**src/rtl/counter_arbiter_if.sv**
```systemverilog
// Handshake bundle between the four counter requesters and the shared-counter arbiter.
// The master side is the requesters; the slave side is counter_arbiter.
interface counter_arbiter_if #(
   parameter int N_REQ = 4,
   parameter int WIDTH = 8
);
   logic [N_REQ-1:0]   req;
   logic [2*N_REQ-1:0] op;
   logic [N_REQ-1:0]   gnt;
   logic [N_REQ-1:0]   ack;
   logic               busy;
   logic [WIDTH-1:0]   count;
   logic               overflow;
   logic               valid;

   modport master (
      output req, op,
      input  gnt, ack, busy, count, overflow, valid
   );

   modport slave (
      input  req, op,
      output gnt, ack, busy, count, overflow, valid
   );
endinterface

```
**src/rtl/counter_arbiter.sv**
```systemverilog
// Round-robin arbiter serialising INC/DEC/CLR/NOP requests from four requesters onto
// one shared counter: IDLE picks a winner, EXEC applies its op, ACK pulses the acknowledge.
module counter_arbiter #(
   parameter int N_REQ = 4,
   parameter int WIDTH = 8
) (
   input logic              clk,
   input logic              rst,
   counter_arbiter_if.slave bus
);
   localparam logic [1:0] OP_INC = 2'b00;
   localparam logic [1:0] OP_DEC = 2'b01;
   localparam logic [1:0] OP_CLR = 2'b10;

   typedef enum logic [1:0] {IDLE, EXEC, ACKS} state_t;

   state_t           state_reg;
   logic [1:0]       ptr_reg;
   logic [1:0]       win_reg;
   logic [1:0]       wop_reg;
   logic [N_REQ-1:0] gnt_reg;
   logic [N_REQ-1:0] ack_reg;
   logic             busy_reg;
   logic [WIDTH-1:0] count_reg;
   logic             overflow_reg;

   logic [1:0]       op_lane [N_REQ];
   logic [1:0]       pick_idx;
   logic [1:0]       cand;

   genvar gi;
   generate
      for (gi = 0; gi < N_REQ; gi++) begin : g_op_lane
         assign op_lane[gi] = bus.op[2*gi+1 : 2*gi];
      end
   endgenerate

   // Scan from the farthest candidate back to ptr so the one nearest ptr wins.
   always_comb begin
      pick_idx = ptr_reg;
      cand     = ptr_reg;
      for (int k = N_REQ - 1; k >= 0; k--) begin
         cand = ptr_reg + 2'(k);
         if (bus.req[cand]) begin
            pick_idx = cand;
         end
      end
   end

   always_ff @(posedge clk or posedge rst) begin
      if (rst) begin
         state_reg    <= IDLE;
         ptr_reg      <= '0;
         win_reg      <= '0;
         wop_reg      <= '0;
         gnt_reg      <= '0;
         ack_reg      <= '0;
         busy_reg     <= 1'b0;
         count_reg    <= '0;
         overflow_reg <= 1'b0;
      end else begin
         unique case (state_reg)
            IDLE: begin
               if (|bus.req) begin
                  win_reg   <= pick_idx;
                  wop_reg   <= op_lane[pick_idx];
                  gnt_reg   <= N_REQ'(1) << pick_idx;
                  busy_reg  <= 1'b1;
                  state_reg <= EXEC;
               end
            end
            EXEC: begin
               case (wop_reg)
                  OP_INC: begin
                     count_reg <= count_reg + WIDTH'(1);
                     if (count_reg == '1) overflow_reg <= 1'b1;
                  end
                  OP_DEC: begin
                     count_reg <= count_reg - WIDTH'(1);
                     if (count_reg == '0) overflow_reg <= 1'b1;
                  end
                  OP_CLR: begin
                     count_reg    <= '0;
                     overflow_reg <= 1'b0;
                  end
                  default: ;
               endcase
               ack_reg   <= N_REQ'(1) << win_reg;
               gnt_reg   <= '0;
               ptr_reg   <= win_reg + 2'd1;
               state_reg <= ACKS;
            end
            ACKS: begin
               ack_reg   <= '0;
               busy_reg  <= 1'b0;
               state_reg <= IDLE;
            end
            default: state_reg <= IDLE;
         endcase
      end
   end

   function automatic logic onehot0(input logic [N_REQ-1:0] v);
      return (v & (v - N_REQ'(1))) == '0;
   endfunction

   assign bus.gnt      = gnt_reg;
   assign bus.ack      = ack_reg;
   assign bus.busy     = busy_reg;
   assign bus.count    = count_reg;
   assign bus.overflow = overflow_reg;
   assign bus.valid    = onehot0(gnt_reg) && onehot0(ack_reg)
                         && !((|gnt_reg) && (|ack_reg))
                         && (busy_reg == ((|gnt_reg) || (|ack_reg)));
endmodule

```
**src/flat_wrapper.sv**
```systemverilog
// flat-port wrapper written by rule: the top's interface ports become plain ports
module counter_arbiter_flat 
#(
   parameter int N_REQ = 4,
   parameter int WIDTH = 8
)
  (clk, rst, bus_req, bus_op, bus_gnt, bus_ack, bus_busy, bus_count, bus_overflow, bus_valid);
  counter_arbiter_if #(.N_REQ(N_REQ), .WIDTH(WIDTH)) bus_i ();
  input logic clk;
  input logic rst;
  input wire logic [$bits(bus_i.req)-1:0] bus_req;
  input wire logic [$bits(bus_i.op)-1:0] bus_op;
  output wire logic [$bits(bus_i.gnt)-1:0] bus_gnt;
  output wire logic [$bits(bus_i.ack)-1:0] bus_ack;
  output wire logic [$bits(bus_i.busy)-1:0] bus_busy;
  output wire logic [$bits(bus_i.count)-1:0] bus_count;
  output wire logic [$bits(bus_i.overflow)-1:0] bus_overflow;
  output wire logic [$bits(bus_i.valid)-1:0] bus_valid;
  assign bus_i.req = bus_req;
  assign bus_i.op = bus_op;
  assign bus_gnt = bus_i.gnt;
  assign bus_ack = bus_i.ack;
  assign bus_busy = bus_i.busy;
  assign bus_count = bus_i.count;
  assign bus_overflow = bus_i.overflow;
  assign bus_valid = bus_i.valid;
  counter_arbiter #(.N_REQ(N_REQ), .WIDTH(WIDTH)) u_core (.clk(clk), .rst(rst), .bus(bus_i));
endmodule
```
**config.mk**
```make
export PLATFORM = ihp-sg13g2
export DESIGN_NAME = counter_arbiter_flat
export DESIGN_NICKNAME = d
export VERILOG_FILES = /design/src/rtl/counter_arbiter_if.sv /design/src/rtl/counter_arbiter.sv /design/src/flat_wrapper.sv
export SDC_FILE = /design/constraint.sdc
export NUM_CORES = 1
export LEC_CHECK = 0
export CAP_MARGIN = 20
export CORE_MARGIN = 20
export CORE_UTILIZATION = 34
export DETAILED_ROUTE_END_ITERATION = 10
export DONT_BUFFER_PORTS = 1
export PLACE_DENSITY_LB_ADDON = 0.2
export SLEW_MARGIN = 40
export SYNTH_ARGS = -nofsm -noshare
export SYNTH_HDL_FRONTEND = slang
export SYNTH_SLANG_ARGS = --single-unit
```
**constraint.sdc**
```tcl
create_clock -name clk -period 2.3 [get_ports clk]
set_clock_uncertainty 0.05 [all_clocks]
set_input_delay 0.23 -clock clk [delete_from_list [all_inputs] [get_ports clk]]
set_output_delay 0.23 -clock clk [all_outputs]
set_load 0.05 [all_outputs]
```
Word level (Yosys, flattened, before mapping) --
Index checks and enable logic that the tools add are counted. W data, S select, Z words.
Operators by class: reductions and logical operators 23, shifts and indexed selects 2, add/subtract/negate cells 8, bitwise operators 3, divide/modulo/power cells 0, magnitude comparators 5, eq/ne operators 9, multiplexer cells 26, multiply operators 0
Operators with widths (number):
- $pmux W8 S3 | 1
- $pmux W4 S2 | 2
- $mux W2 | 7
- $lt A2 B3 Y1 const B | 4
- $reduce_or A4 Y1 | 3
- $add A8 B1 Y8 const B | 1
- $and A4 B4 Y4 | 2
- $bmux W1 S2 | 4
- $eq A8 B8 Y1 const B | 1
- $logic_not A4 Y1 | 2
- $logic_not A8 Y1 | 1
- $reduce_and A2 Y1 | 4
- $shl A1 B2 Y4 const A | 2
- $sub A4 B1 Y4 const B | 2
- $sub A8 B1 Y8 const B | 1
- $mux W1 | 7
- $ne A2 B1 Y1 const B | 3
- $reduce_bool A2 Y1 | 3
- $add A2 B1 Y2 const B | 2
- $add A2 B2 Y2 const B | 2
- $bmux W2 S2 | 1
- $eq A2 B1 Y1 const B | 2
- $eq A2 B2 Y1 const B | 2
- $logic_and A1 B1 Y1 | 4
- other kinds (12) | 13
Storage, ports and cells: latch bits 0, register bits 26, output and inout port bits 19, input port bits 14, bits in read-only memories 0, bits in writable memories 0, memories kept 0, logic and storage cells 85

Longest topological paths before layout --
Gate-level depths: netlist of run 1.
depth in word-level cells 11, gate-level depth with buffers 7, depth with buffers taken out 5

Worst setup path before layout of run 1 --
Ideal clock, no wire load.
kind register to output, start point register u_core.gnt_reg[1], in the netlist u_core.bus.gnt[1], end point output port bus_valid, buffers on the path 0, arrival 1159 ps, slack 861 ps, data required time 2020 ps, stages on the path, launching flop included 6, cell sequence dfrbpq_1 > nor3_1 > xnor2_1 > o21ai_1 > nand3b_1 > a21oi_1
On the way: word-level cells in the longest chain between the ends 6, elaborated cells between the ends (all ways) 11, those cells by class 1 x add/sub; 1 x eq/ne; 1 x bitwise; 8 x reduce/logical
RTL lines:
- from (decl) | RTL line counter_arbiter.sv:21 | logic [N_REQ-1:0] gnt_reg;
- from (signal assigned) | RTL line counter_arbiter.sv:67 | gnt_reg <= N_REQ'(1) << pick_idx;
- $sub A4 B1 Y4 | RTL line counter_arbiter.sv:104 | return (v & (v - N_REQ'(1))) == '0;
- $and A4 B4 Y4 | RTL line counter_arbiter.sv:104
- $logic_not A4 Y1 | RTL line counter_arbiter.sv:104
- $logic_and A1 B1 Y1 | RTL line counter_arbiter.sv:112 | assign bus.valid = onehot0(gnt_reg) && onehot0(ack_reg)
- $logic_and A1 B1 Y1 | RTL line counter_arbiter.sv:113 | && !((|gnt_reg) && (|ack_reg))
- $logic_and A1 B1 Y1 * | RTL line counter_arbiter.sv:114 | && (busy_reg == ((|gnt_reg) || (|ack_reg)));
- to (decl) | RTL line flat_wrapper.sv:18 | output wire logic [$bits(bus_i.valid)-1:0] bus_valid;
Mark *: on every way between the ends. The rest lies on a longest branch, timed or not.

Final worst setup path of run 1 --
Ends and elaborated chain as after synthesis.

==> results of run 1 <==
how the worst min path moves through the flow:
stage	startpoint	to	slack (ps)	depth (start not counted)
final	bus_op[4]	u_core.wop_reg[0]	150	2
after detailed placement	u_core.ptr_reg[0]	u_core.ptr_reg[0]	270	2
after CTS	bus_op[4]	u_core.wop_reg[0]	150	2
after global placement	u_core.ptr_reg[0]	u_core.ptr_reg[0]	260	2
after floorplan	u_core.ptr_reg[0]	u_core.ptr_reg[0]	230	2
after global routing	bus_op[4]	u_core.wop_reg[0]	150	2
area by class of cell:
class	instances	area, um2
timing repair buffer	14	102
clock inverter	2	10.9
multi-input combinational	155	1530
fill	585	5500
sequential	26	1270
inverter	17	94.3
clock buffer	5	72.6
critical path, cell delays in order, from the launching register on:
cell and delay, ps:
sg13g2_dfrbpq_1 320, sg13g2_nor3_1 270, sg13g2_xnor2_1 130, sg13g2_o21ai_1 100
sg13g2_nand3b_1 100, sg13g2_a21oi_1 380
cells in the final DEF (no fill, tap or decap), types with 2 or more instances in the layout:
| cell type | instances |
|---|---|
| sg13g2_nand2_1 | 20 |
| sg13g2_nand2b_1 | 7 |
| sg13g2_dfrbpq_1 | 26 |
| sg13g2_xnor2_1 | 2 |
| sg13g2_inv_1 | 18 |
| sg13g2_buf_4 | 5 |
| sg13g2_nand4_1 | 6 |
| sg13g2_nand3_1 | 8 |
| sg13g2_or2_1 | 2 |
| sg13g2_a22oi_1 | 10 |
| sg13g2_nor2_1 | 12 |
| sg13g2_o21ai_1 | 31 |
| sg13g2_buf_1 | 14 |
| sg13g2_nor3_1 | 8 |
| sg13g2_a21oi_1 | 13 |
| sg13g2_mux2_1 | 4 |
| sg13g2_a21o_1 | 5 |
| sg13g2_nand3b_1 | 3 |
| sg13g2_a221oi_1 | 2 |
| sg13g2_and2_1 | 4 |
| sg13g2_nor2b_1 | 9 |
metal layers:
metal   global-route usage  share of wire
Metal5                   0              0
Metal2               0.101           0.51
Metal3              0.0750           0.48
Metal4                   0         0.0089
cells by family (layout without fill, tap and decap cells):
| kind of cell | after synthesis | count (layout) | synth area share |
|---|---|---|---|
| simple gates | 87 | 87 | 0.258 |
| compound gates | 61 | 61 | 0.197 |
| buf+inv | 27 | 38 | 0.0826 |
| flops | 26 | 26 | 0.417 |
| mux | 5 | 5 | 0.0362 |
| xor+xnor | 2 | 2 | 0.00951 |
per-stage QoR:
step	hold slack (ps)	total power (W)
global route	153	0.00246
finish	151	0.00230
floorplan	231	0.00201
global placement	260	0.00214
CTS	150	0.00232
detailed placement	269	0.00214
where the power goes:
part | internal, W | total [W] | switching (W)
logic | 0.000321 | 0.000829 | 0.000509
clock network | 0.0000831 | 0.000184 | 0.000101
registers | 0.000909 | 0.00129 | 0.000378
==> impl_metrics.csv, run 1 <==
group,metric,value,unit
routing,drt_first_iter_violations,58,
logic_synthesis,yosys.area.top_type_share,0.417,
cts,cts.sinks,26,
routing,routed-wl-metal4,49,um
place,postPlaceCellArea,3000,um2
logic_synthesis,post-synth-top-count-cell,"sg13g2_o21ai_1",
floorplan,die_y,135,um
logic_synthesis,dominantRegCellSynth,"sg13g2_dfrbpq_1",
timing,timing_hold_violations_final,0,
cts,cts_tree,"done",
logic_synthesis,synthTopCellsByArea,"sg13g2_dfrbpq_1 (42%), sg13g2_o21ai_1 (9.2%), sg13g2_nand2_1 (4.8%)",
layout,syn_to_final_growth,0.891,%
routing,dr.pass1.iters,5,
worst_setup_path,setup.worst_path.end_class,"output port",
logic_synthesis,yosysWarnings,1,
worst_setup_path,worst-path-max-fanout,5,
worst_setup_path,startpoint,"u_core.bus.gnt[1]",
timing,timing.final.setup_violations,0,
logic_synthesis,synthDistinctLibCells,34,
timing,timing.final.ws_setup,529,ps
place,hpwl,4400,um
logic_synthesis,synth.top_cells.by_count,"sg13g2_o21ai_1 (31), sg13g2_dfrbpq_1 (26), sg13g2_nand2_1 (20), sg13g2_inv_1 (16), sg13g2_a21oi_1 (13)",
routing,route.detailed.vias_per_inst,6.61,
timing,worst_pin_slew,445,ps
cts,clkLatencyLatePin,200,ps
grt,grt_antenna_before_repair,0,
place,gp_routability_congestion,0.520,
worst_setup_path,r2r.worst_path.cells,6,
cts,clock_tree_buffer_depth,2,
cts,clkTransAtPathRegs,50,ps
routing,route.detailed.wl_per_inst,25.2,um
timing,max_clock_freq,565,MHz
logic_synthesis,avgSynthCellArea,14.7,um2
pwr,irDropWorstVdd,4.50,mV
logic_synthesis,postSynthNetCount,222,
grt,first_global_vias,1467,
timing,final.setup.tns,0,ps
layout,fin_cells,219,
grt,maximum_number_of_pins_on_one_net_before_global_route_repair,9,
timing,grt_setup_unrepaired,"false",
floorplan,number_of_standard_cell_rows_in_the_floorplan,24,
worst_setup_path,worst-endpoint-arrival,1490,ps
timing,post-route-period-util,0.770,
layout,diodes,0,
floorplan,initial_core_util,0.356,
logic_synthesis,ys_seq_elements,26,
logic_synthesis,synth.largest_area_cell,"sg13g2_dfrbpq_1",
cts,htree_num_levels,2,
timing,max_slew_margin,0.822,
worst_setup_path,crit_type,"flop to output port",
worst_setup_path,timing.critical_path.from_type,"flop",
grt,grt_first_pass_wirelength,8770,um
cts,cts_post_setup_buffers_inserted,0,
floorplan,tap_cell_instance_count,0,
pwr,pwr_density_cell,747,nW/um2
logic_synthesis,synth_seq_area_share,0.417,
routing,detail_route.drc_violations,0,
hold_path,timing.hold.worst.class,"input pin to flop",
place,pre_cts_ws,746,ps
worst_setup_path,reg2reg_setup_slack,850,ps
cts,number_of_buffers_added_by_the_clock_tree_synthesis_step,5,
timing,finalCriticalPeriod,1770,ps
layout,final_layout_size_suffix_gt1_frac,0.0457,
floorplan,pin_count,33,
grt,gr-total-overflow,0,
timing,drv_fanout,0,
routing,totalWireLength,5520,um
worst_setup_path,required_time_of_the_critical_path,2020,ps
grt,aggregate_global_route_resource_usage,0.0434,
logic_synthesis,synthesis.instances,208,
floorplan,fp.coreArea,8580,um2
worst_setup_path,critical_path.reg2reg.startpoint,"u_core.bus.count[2]",
place,io_buffer_count,0,
cts,clock-root-buffer,"sg13g2_buf_4",
layout,layout.nets,233,
worst_setup_path,crit_path_end,"bus_valid",
layout,final_design_area_no_fill,3080,um2
worst_setup_path,r2r-end,"u_core.bus.count[6]",
place,placed_cells,212,
cts,postCtsResizedCells,0,
floorplan,fp.dieArea,18200,um2
layout,finish.utilization,0.359,
timing,maxSlewViolCount,0,
routing,ant_nets,0,
routing,route.layer.metal2.wl,2800,um
floorplan,chipWidth,135,um
cts,cts-hold-fix-buffers,0,
run,maxCapViolations,0,
routing,routed-wl-metal3,2670,um
logic_synthesis,netlist_area,3050,um2
routing,vias,1448,
pwr,p_leak,349,nW
layout,largest_register_ff_count,8,
outcome,result_of_the_run,"finished, final reports clean",
No activity file was read; power rests on OpenSTA's default activity.
==> run 2: changes to the inputs <==
==> constraint.sdc (replaced) <==
create_clock -name clk -period 1.7 [get_ports clk]
set_clock_uncertainty 0.05 [all_clocks]
set_input_delay 0.17 -clock clk [delete_from_list [all_inputs] [get_ports clk]]
set_output_delay 0.17 -clock clk [all_outputs]
set_load 0.05 [all_outputs]
==> impl_metrics.csv, run 2 (synthesis results as in run 1) <==
group,metric,value,unit
outcome,result_of_the_run,"finished, final reports clean",
grt,grt_first_pass_wirelength,9070,um
timing,final.setup.tns,0,ps
place,io_buffer_count,0,
routing,detail_route.drc_violations,0,
pwr,p_leak,344,nW
hold_path,hp-start,"bus_op[4]",
floorplan,chipWidth,135,um
pwr,seq_power_share,0.482,
cts,clock-root-buffer,"sg13g2_buf_4",
floorplan,fp.coreArea,8580,um2
cts,cts_tree,"done",
pwr,pwr_density_cell,1000,nW/um2
place,hpwl,4570,um
layout,final_design_area_no_fill,3170,um2
timing,hold_slack,90.0,ps
timing,finalCriticalPeriod,1460,ps
worst_setup_path,critical_path.reg2reg.startpoint,"u_core.wop_reg[0]",
cts,number_of_buffers_added_by_the_clock_tree_synthesis_step,5,
run,maxCapViolations,0,
routing,vias,1452,
pwr,irDropWorstVdd,5.60,mV
floorplan,initial_core_util,0.356,
layout,syn_to_final_growth,3.74,%
grt,grt_antenna_before_repair,0,
cts,postCtsResizedCells,0,
cts,clkLatencyLatePin,200,ps
layout,diodes,0,
cts,cts_post_setup_buffers_inserted,0,
floorplan,die_y,135,um
cts,clkTransAtPathRegs,50,ps
layout,final_layout_size_suffix_gt1_frac,0.0433,
cts,htree_num_levels,2,
pwr,clockPowerShare,0.079,
pwr,switching_power,0.00136,W
timing,max_slew_margin,0.871,
routing,dr.pass1.iters,4,
timing,timing_hold_violations_final,0,
place,postPlaceCellArea,3080,um2
layout,layout_common_cells,"sg13g2_o21ai_1 (31), sg13g2_buf_1 (26), sg13g2_dfrbpq_1 (26), sg13g2_nand2_1 (20), sg13g2_inv_1 (18)",
worst_setup_path,crit_type,"flop to output port",
cts,clock_tree_buffer_depth,2,
worst_setup_path,worst-path-max-fanout,3,
layout,layout.nets,245,
place,placed_cells,224,
worst_setup_path,setup.worst_path.end_class,"output port",
routing,ant_nets,0,
grt,first_global_vias,1463,
cts,cts.sinks,26,
timing,maxSlewViolCount,0,
timing,grt_setup_unrepaired,"false",
worst_setup_path,startpoint,"u_core.bus.gnt[0]",
hold_path,timing.hold.worst.class,"input pin to flop",
grt,aggregate_global_route_resource_usage,0.0450,
floorplan,number_of_standard_cell_rows_in_the_floorplan,24,
pwr,switching_share,0.429,
worst_setup_path,worst-endpoint-arrival,1240,ps
worst_setup_path,required_time_of_the_critical_path,1480,ps
floorplan,pin_count,33,
pwr,cell_internal_pwr,0.00182,W
timing,timing.final.setup_violations,0,
layout,largest_register_ff_count,8,
layout,layout_commonest_cell,"sg13g2_o21ai_1",
cts,cts-hold-fix-buffers,0,
floorplan,tap_cell_instance_count,0,
worst_setup_path,timing.critical_path.from_type,"flop",
timing,max_clock_freq,684,MHz
timing,drv_fanout,0,
timing,worst_pin_slew,323,ps
timing,post-route-period-util,0.860,
place,gp_routability_congestion,0.515,
pwr,power.share.combinational,0.439,
floorplan,fp.dieArea,18200,um2
routing,drt_first_iter_violations,122,
routing,route.detailed.wl_per_inst,25.0,um
routing,route.detailed.vias_per_inst,6.29,
routing,totalWireLength,5770,um
layout,fin_cells,231,
grt,gr-total-overflow,0,
grt,maximum_number_of_pins_on_one_net_before_global_route_repair,9,
## run 2: cell count changes in the layout (fill, tap and decap cells not counted)
cell and delta:
sg13g2_buf_1 +12
## run 2: metrics by stage
step	power [W]	util	setup WS, ps
after floorplan	0.00271	-	321
after global placement	0.00295	0.360	467
after detailed placement	0.00296	0.360	417
after CTS	0.00321	0.369	220
after global routing	0.00339	0.369	131
final	0.00318	0.369	237
## run 2: path summary, 6_finish.rpt
kind	to	slack (ps)	cells after the start
max	bus_valid	240	6
min	u_core.wop_reg[0]	90	2
max reg2reg	u_core.bus.count[5]	400	5
min reg2reg	u_core.ptr_reg[0]	280	2
max in group asynchronous	u_core.bus.count[3]	1040	3
min in group asynchronous	u_core.state_reg[1]	190	1
## run 2: power by group through the flow
stage / registers (W) / logic (W) / clock network [W]
after floorplan: 0.00170 / 0.00101 / 0
after global routing: 0.00157 / 0.00154 / 0.000281
final: 0.00153 / 0.00140 / 0.000250
after CTS: 0.00154 / 0.00142 / 0.000258
after detailed placement: 0.00155 / 0.00141 / 0
after global placement: 0.00155 / 0.00141 / 0
## run 2: metal layers
| metal | GRT usage | routed length [um] | up-vias |
|---|---|---|---|
| Metal2 | 0.112 | 3110 | 647 |
| Metal5 | 0 | 0 | - |
| Metal3 | 0.0726 | 2620 | 10 |
| Metal4 | 0 | 41 | 0 |
| Metal1 | - | - | 795 |
## run 2: cell type report
cell class	instances	area [um2]
clock buffer	5	72.6
clock inverter	2	10.9
fill	579	5410
inverter	17	94.3
multi-input combinational	155	1530
sequential	26	1270
timing repair buffer	26	189
## run 2: critical path, stage by stage, from the launching register on
cell and delay (ps):
sg13g2_dfrbpq_1 180, sg13g2_nor3_1 230, sg13g2_xnor2_1 130, sg13g2_o21ai_1 100, sg13g2_nand3b_1 110, sg13g2_a21oi_1 90
sg13g2_buf_1 210
==> run 3: changes to the inputs <==
--- a/config.mk
+++ b/config.mk
@@ -10,7 +10,9 @@
 export CORE_UTILIZATION = 34
 export DETAILED_ROUTE_END_ITERATION = 10
 export DONT_BUFFER_PORTS = 1
+export HOLD_SLACK_MARGIN = 0.03
 export PLACE_DENSITY_LB_ADDON = 0.2
+export REMOVE_ABC_BUFFERS = 1
 export SLEW_MARGIN = 40
 export SYNTH_ARGS = -nofsm -noshare
 export SYNTH_HDL_FRONTEND = slang
==> impl_metrics.csv, run 3 (synthesis results as in run 1) <==
group,metric,value,unit
outcome,result_of_the_run,"finished, final reports clean",
worst_setup_path,timing.critical_path.from_type,"flop",
worst_setup_path,r2r.worst_path.cells,6,
timing,max_slew_margin,0.876,
routing,ant_nets,0,
pwr,cell_internal_pwr,0.00182,W
grt,aggregate_global_route_resource_usage,0.0442,
cts,cts_post_setup_buffers_inserted,0,
routing,dr.pass1.iters,4,
cts,clock-root-buffer,"sg13g2_buf_4",
timing,hold_slack,87.1,ps
place,placed_cells,223,
worst_setup_path,critical-path-slowest-cell,"sg13g2_nor3_1",
grt,grt_first_pass_wirelength,8890,um
routing,vias,1480,
timing,drv_fanout,0,
timing,grt_setup_unrepaired,"false",
grt,grt_antenna_before_repair,0,
worst_setup_path,worst_path_largest_cell_delay,220,ps
floorplan,die_y,135,um
routing,drt_first_iter_violations,95,
place,io_buffer_count,0,
timing,post-route-period-util,0.863,
routing,totalWireLength,5690,um
layout,sequential_cell_area,1270,um2
layout,diodes,0,
pwr,p_leak,349,nW
cts,clkLatencyLatePin,200,ps
cts,postCtsResizedCells,0,
grt,gr-total-overflow,0,
layout,syn_to_final_growth,3.51,%
place,hpwl,4500,um
floorplan,number_of_standard_cell_rows_in_the_floorplan,24,
pwr,power.share.combinational,0.439,
floorplan,pin_count,33,
layout,layout.nets,244,
pwr,irDropWorstVdd,7.69,mV
routing,route.detailed.wl_per_inst,24.7,um
floorplan,fp.coreArea,8580,um2
cts,clock_tree_buffer_depth,2,
worst_setup_path,worst-path-max-fanout,3,
worst_setup_path,worst-endpoint-arrival,1250,ps
timing,maxSlewViolCount,0,
layout,layout_commonest_cell,"sg13g2_o21ai_1",
pwr,seq_power_share,0.484,
layout,fillers,560,
grt,maximum_number_of_pins_on_one_net_before_global_route_repair,9,
timing,max_clock_freq,681,MHz
hold_path,timing.hold.worst.class,"input pin to flop",
cts,cts_tree,"done",
worst_setup_path,crit_type,"flop to output port",
routing,detail_route.drc_violations,0,
cts,number_of_buffers_added_by_the_clock_tree_synthesis_step,5,
grt,gr-usage-metal4,0,
grt,first_global_vias,1494,
run,maxCapViolations,0,
cts,cts-hold-fix-buffers,0,
floorplan,tap_cell_instance_count,0,
pwr,switching_share,0.427,
timing,final.setup.tns,0,ps
pwr,pwr_density_cell,1000,nW/um2
floorplan,chipWidth,135,um
pwr,clockPowerShare,0.077,
floorplan,initial_core_util,0.356,
layout,area_occupied_by_multi_input_gates,1530,um2
cts,clkTransAtPathRegs,50,ps
pwr,switching_power,0.00136,W
worst_setup_path,setup.worst_path.end_class,"output port",
timing,worst_pin_slew,311,ps
layout,layout_common_cells,"sg13g2_o21ai_1 (31), sg13g2_dfrbpq_1 (26), sg13g2_buf_1 (25), sg13g2_nand2_1 (20), sg13g2_inv_1 (18)",
cts,cts.sinks,26,
grt,use_metal2,0.105,
worst_setup_path,crit_chain,"nor3_1, xnor2_1, o21ai_1, nand3b_1, a21oi_1, buf_1",
place,gp_routability_congestion,0.527,
timing,finalCriticalPeriod,1470,ps
layout,final_layout_size_suffix_gt1_frac,0.0435,
timing,timing_hold_violations_final,0,
layout,fin_cells,230,
hold_path,whs_path_depth,2,
grt,metal3_layer_usage_reported_by_global_route,0.0750,
grt,globalRoute.busiestLayer,"Metal2",
worst_setup_path,required_time_of_the_critical_path,1480,ps
floorplan,fp.dieArea,18200,um2
pwr,report.power.total,0.00317,W
routing,route.detailed.vias_per_inst,6.43,
timing,timing.final.setup_violations,0,
layout,largest_register_ff_count,8,
cts,htree_num_levels,2,
run 3: cell count changes in the layout (fill, tap and decap cells not counted):
cell / delta
sg13g2_buf_1: -1
run 3: power by group through the flow:
stage	sequential [W]	combinational, W	clock (W)
after floorplan	0.00176	0.000812	0
after global placement	0.00155	0.00141	0
after detailed placement	0.00156	0.00140	0
after CTS	0.00154	0.00141	0.000254
after global routing	0.00157	0.00155	0.000276
final	0.00154	0.00139	0.000246
run 3: per-layer routing:
layer	wire length [um]	share of wire
Metal2	2980	0.52
Metal3	2660	0.47
Metal4	41	0.0072
Metal5	0	0
run 3: final timing paths:
path,endpoint,start,slack [ps]
setup / recovery,bus_valid,u_core.bus.gnt[1],230
hold / removal,u_core.wop_reg[0],bus_op[4],90
setup reg to reg,u_core.bus.count[6],u_core.wop_reg[1],360
hold reg to reg,u_core.bus.count[2],u_core.bus.count[2],270
max in group asynchronous,u_core.win_reg[1],rst,1110
min in group asynchronous,u_core.bus.count[3],rst,200
run 3: cell type report:
type,instances,share of cell area
inverters,17,0.0299
clock buffers,5,0.0230
flip-flops and latches,26,0.403
clock inverters,2,0.00344
repair buffers,25,0.0574
multi-input cells,155,0.483
run 3: per-stage QoR:
stage / instance area, um2 / setup slack [ps] / util
2_1_floorplan: 2900 / 321 / -
3_3_place_gp: 3080 / 387 / 0.359
3_5_place_dp: 3080 / 368 / 0.359
4_1_cts: 3160 / 224 / 0.368
5_1_grt: 3160 / 111 / 0.368
6_report: 3160 / 232 / 0.368
run 3: worst max-delay path, delay by kind of cell, from the launching register on:
family	cells	cell delay, ps
AOI/OAI and AO/OA	2	190
xor gates and xnor gates	1	130
buffers and inverters	1	220
DFF	1	190
and+or+nand+nor	2	320
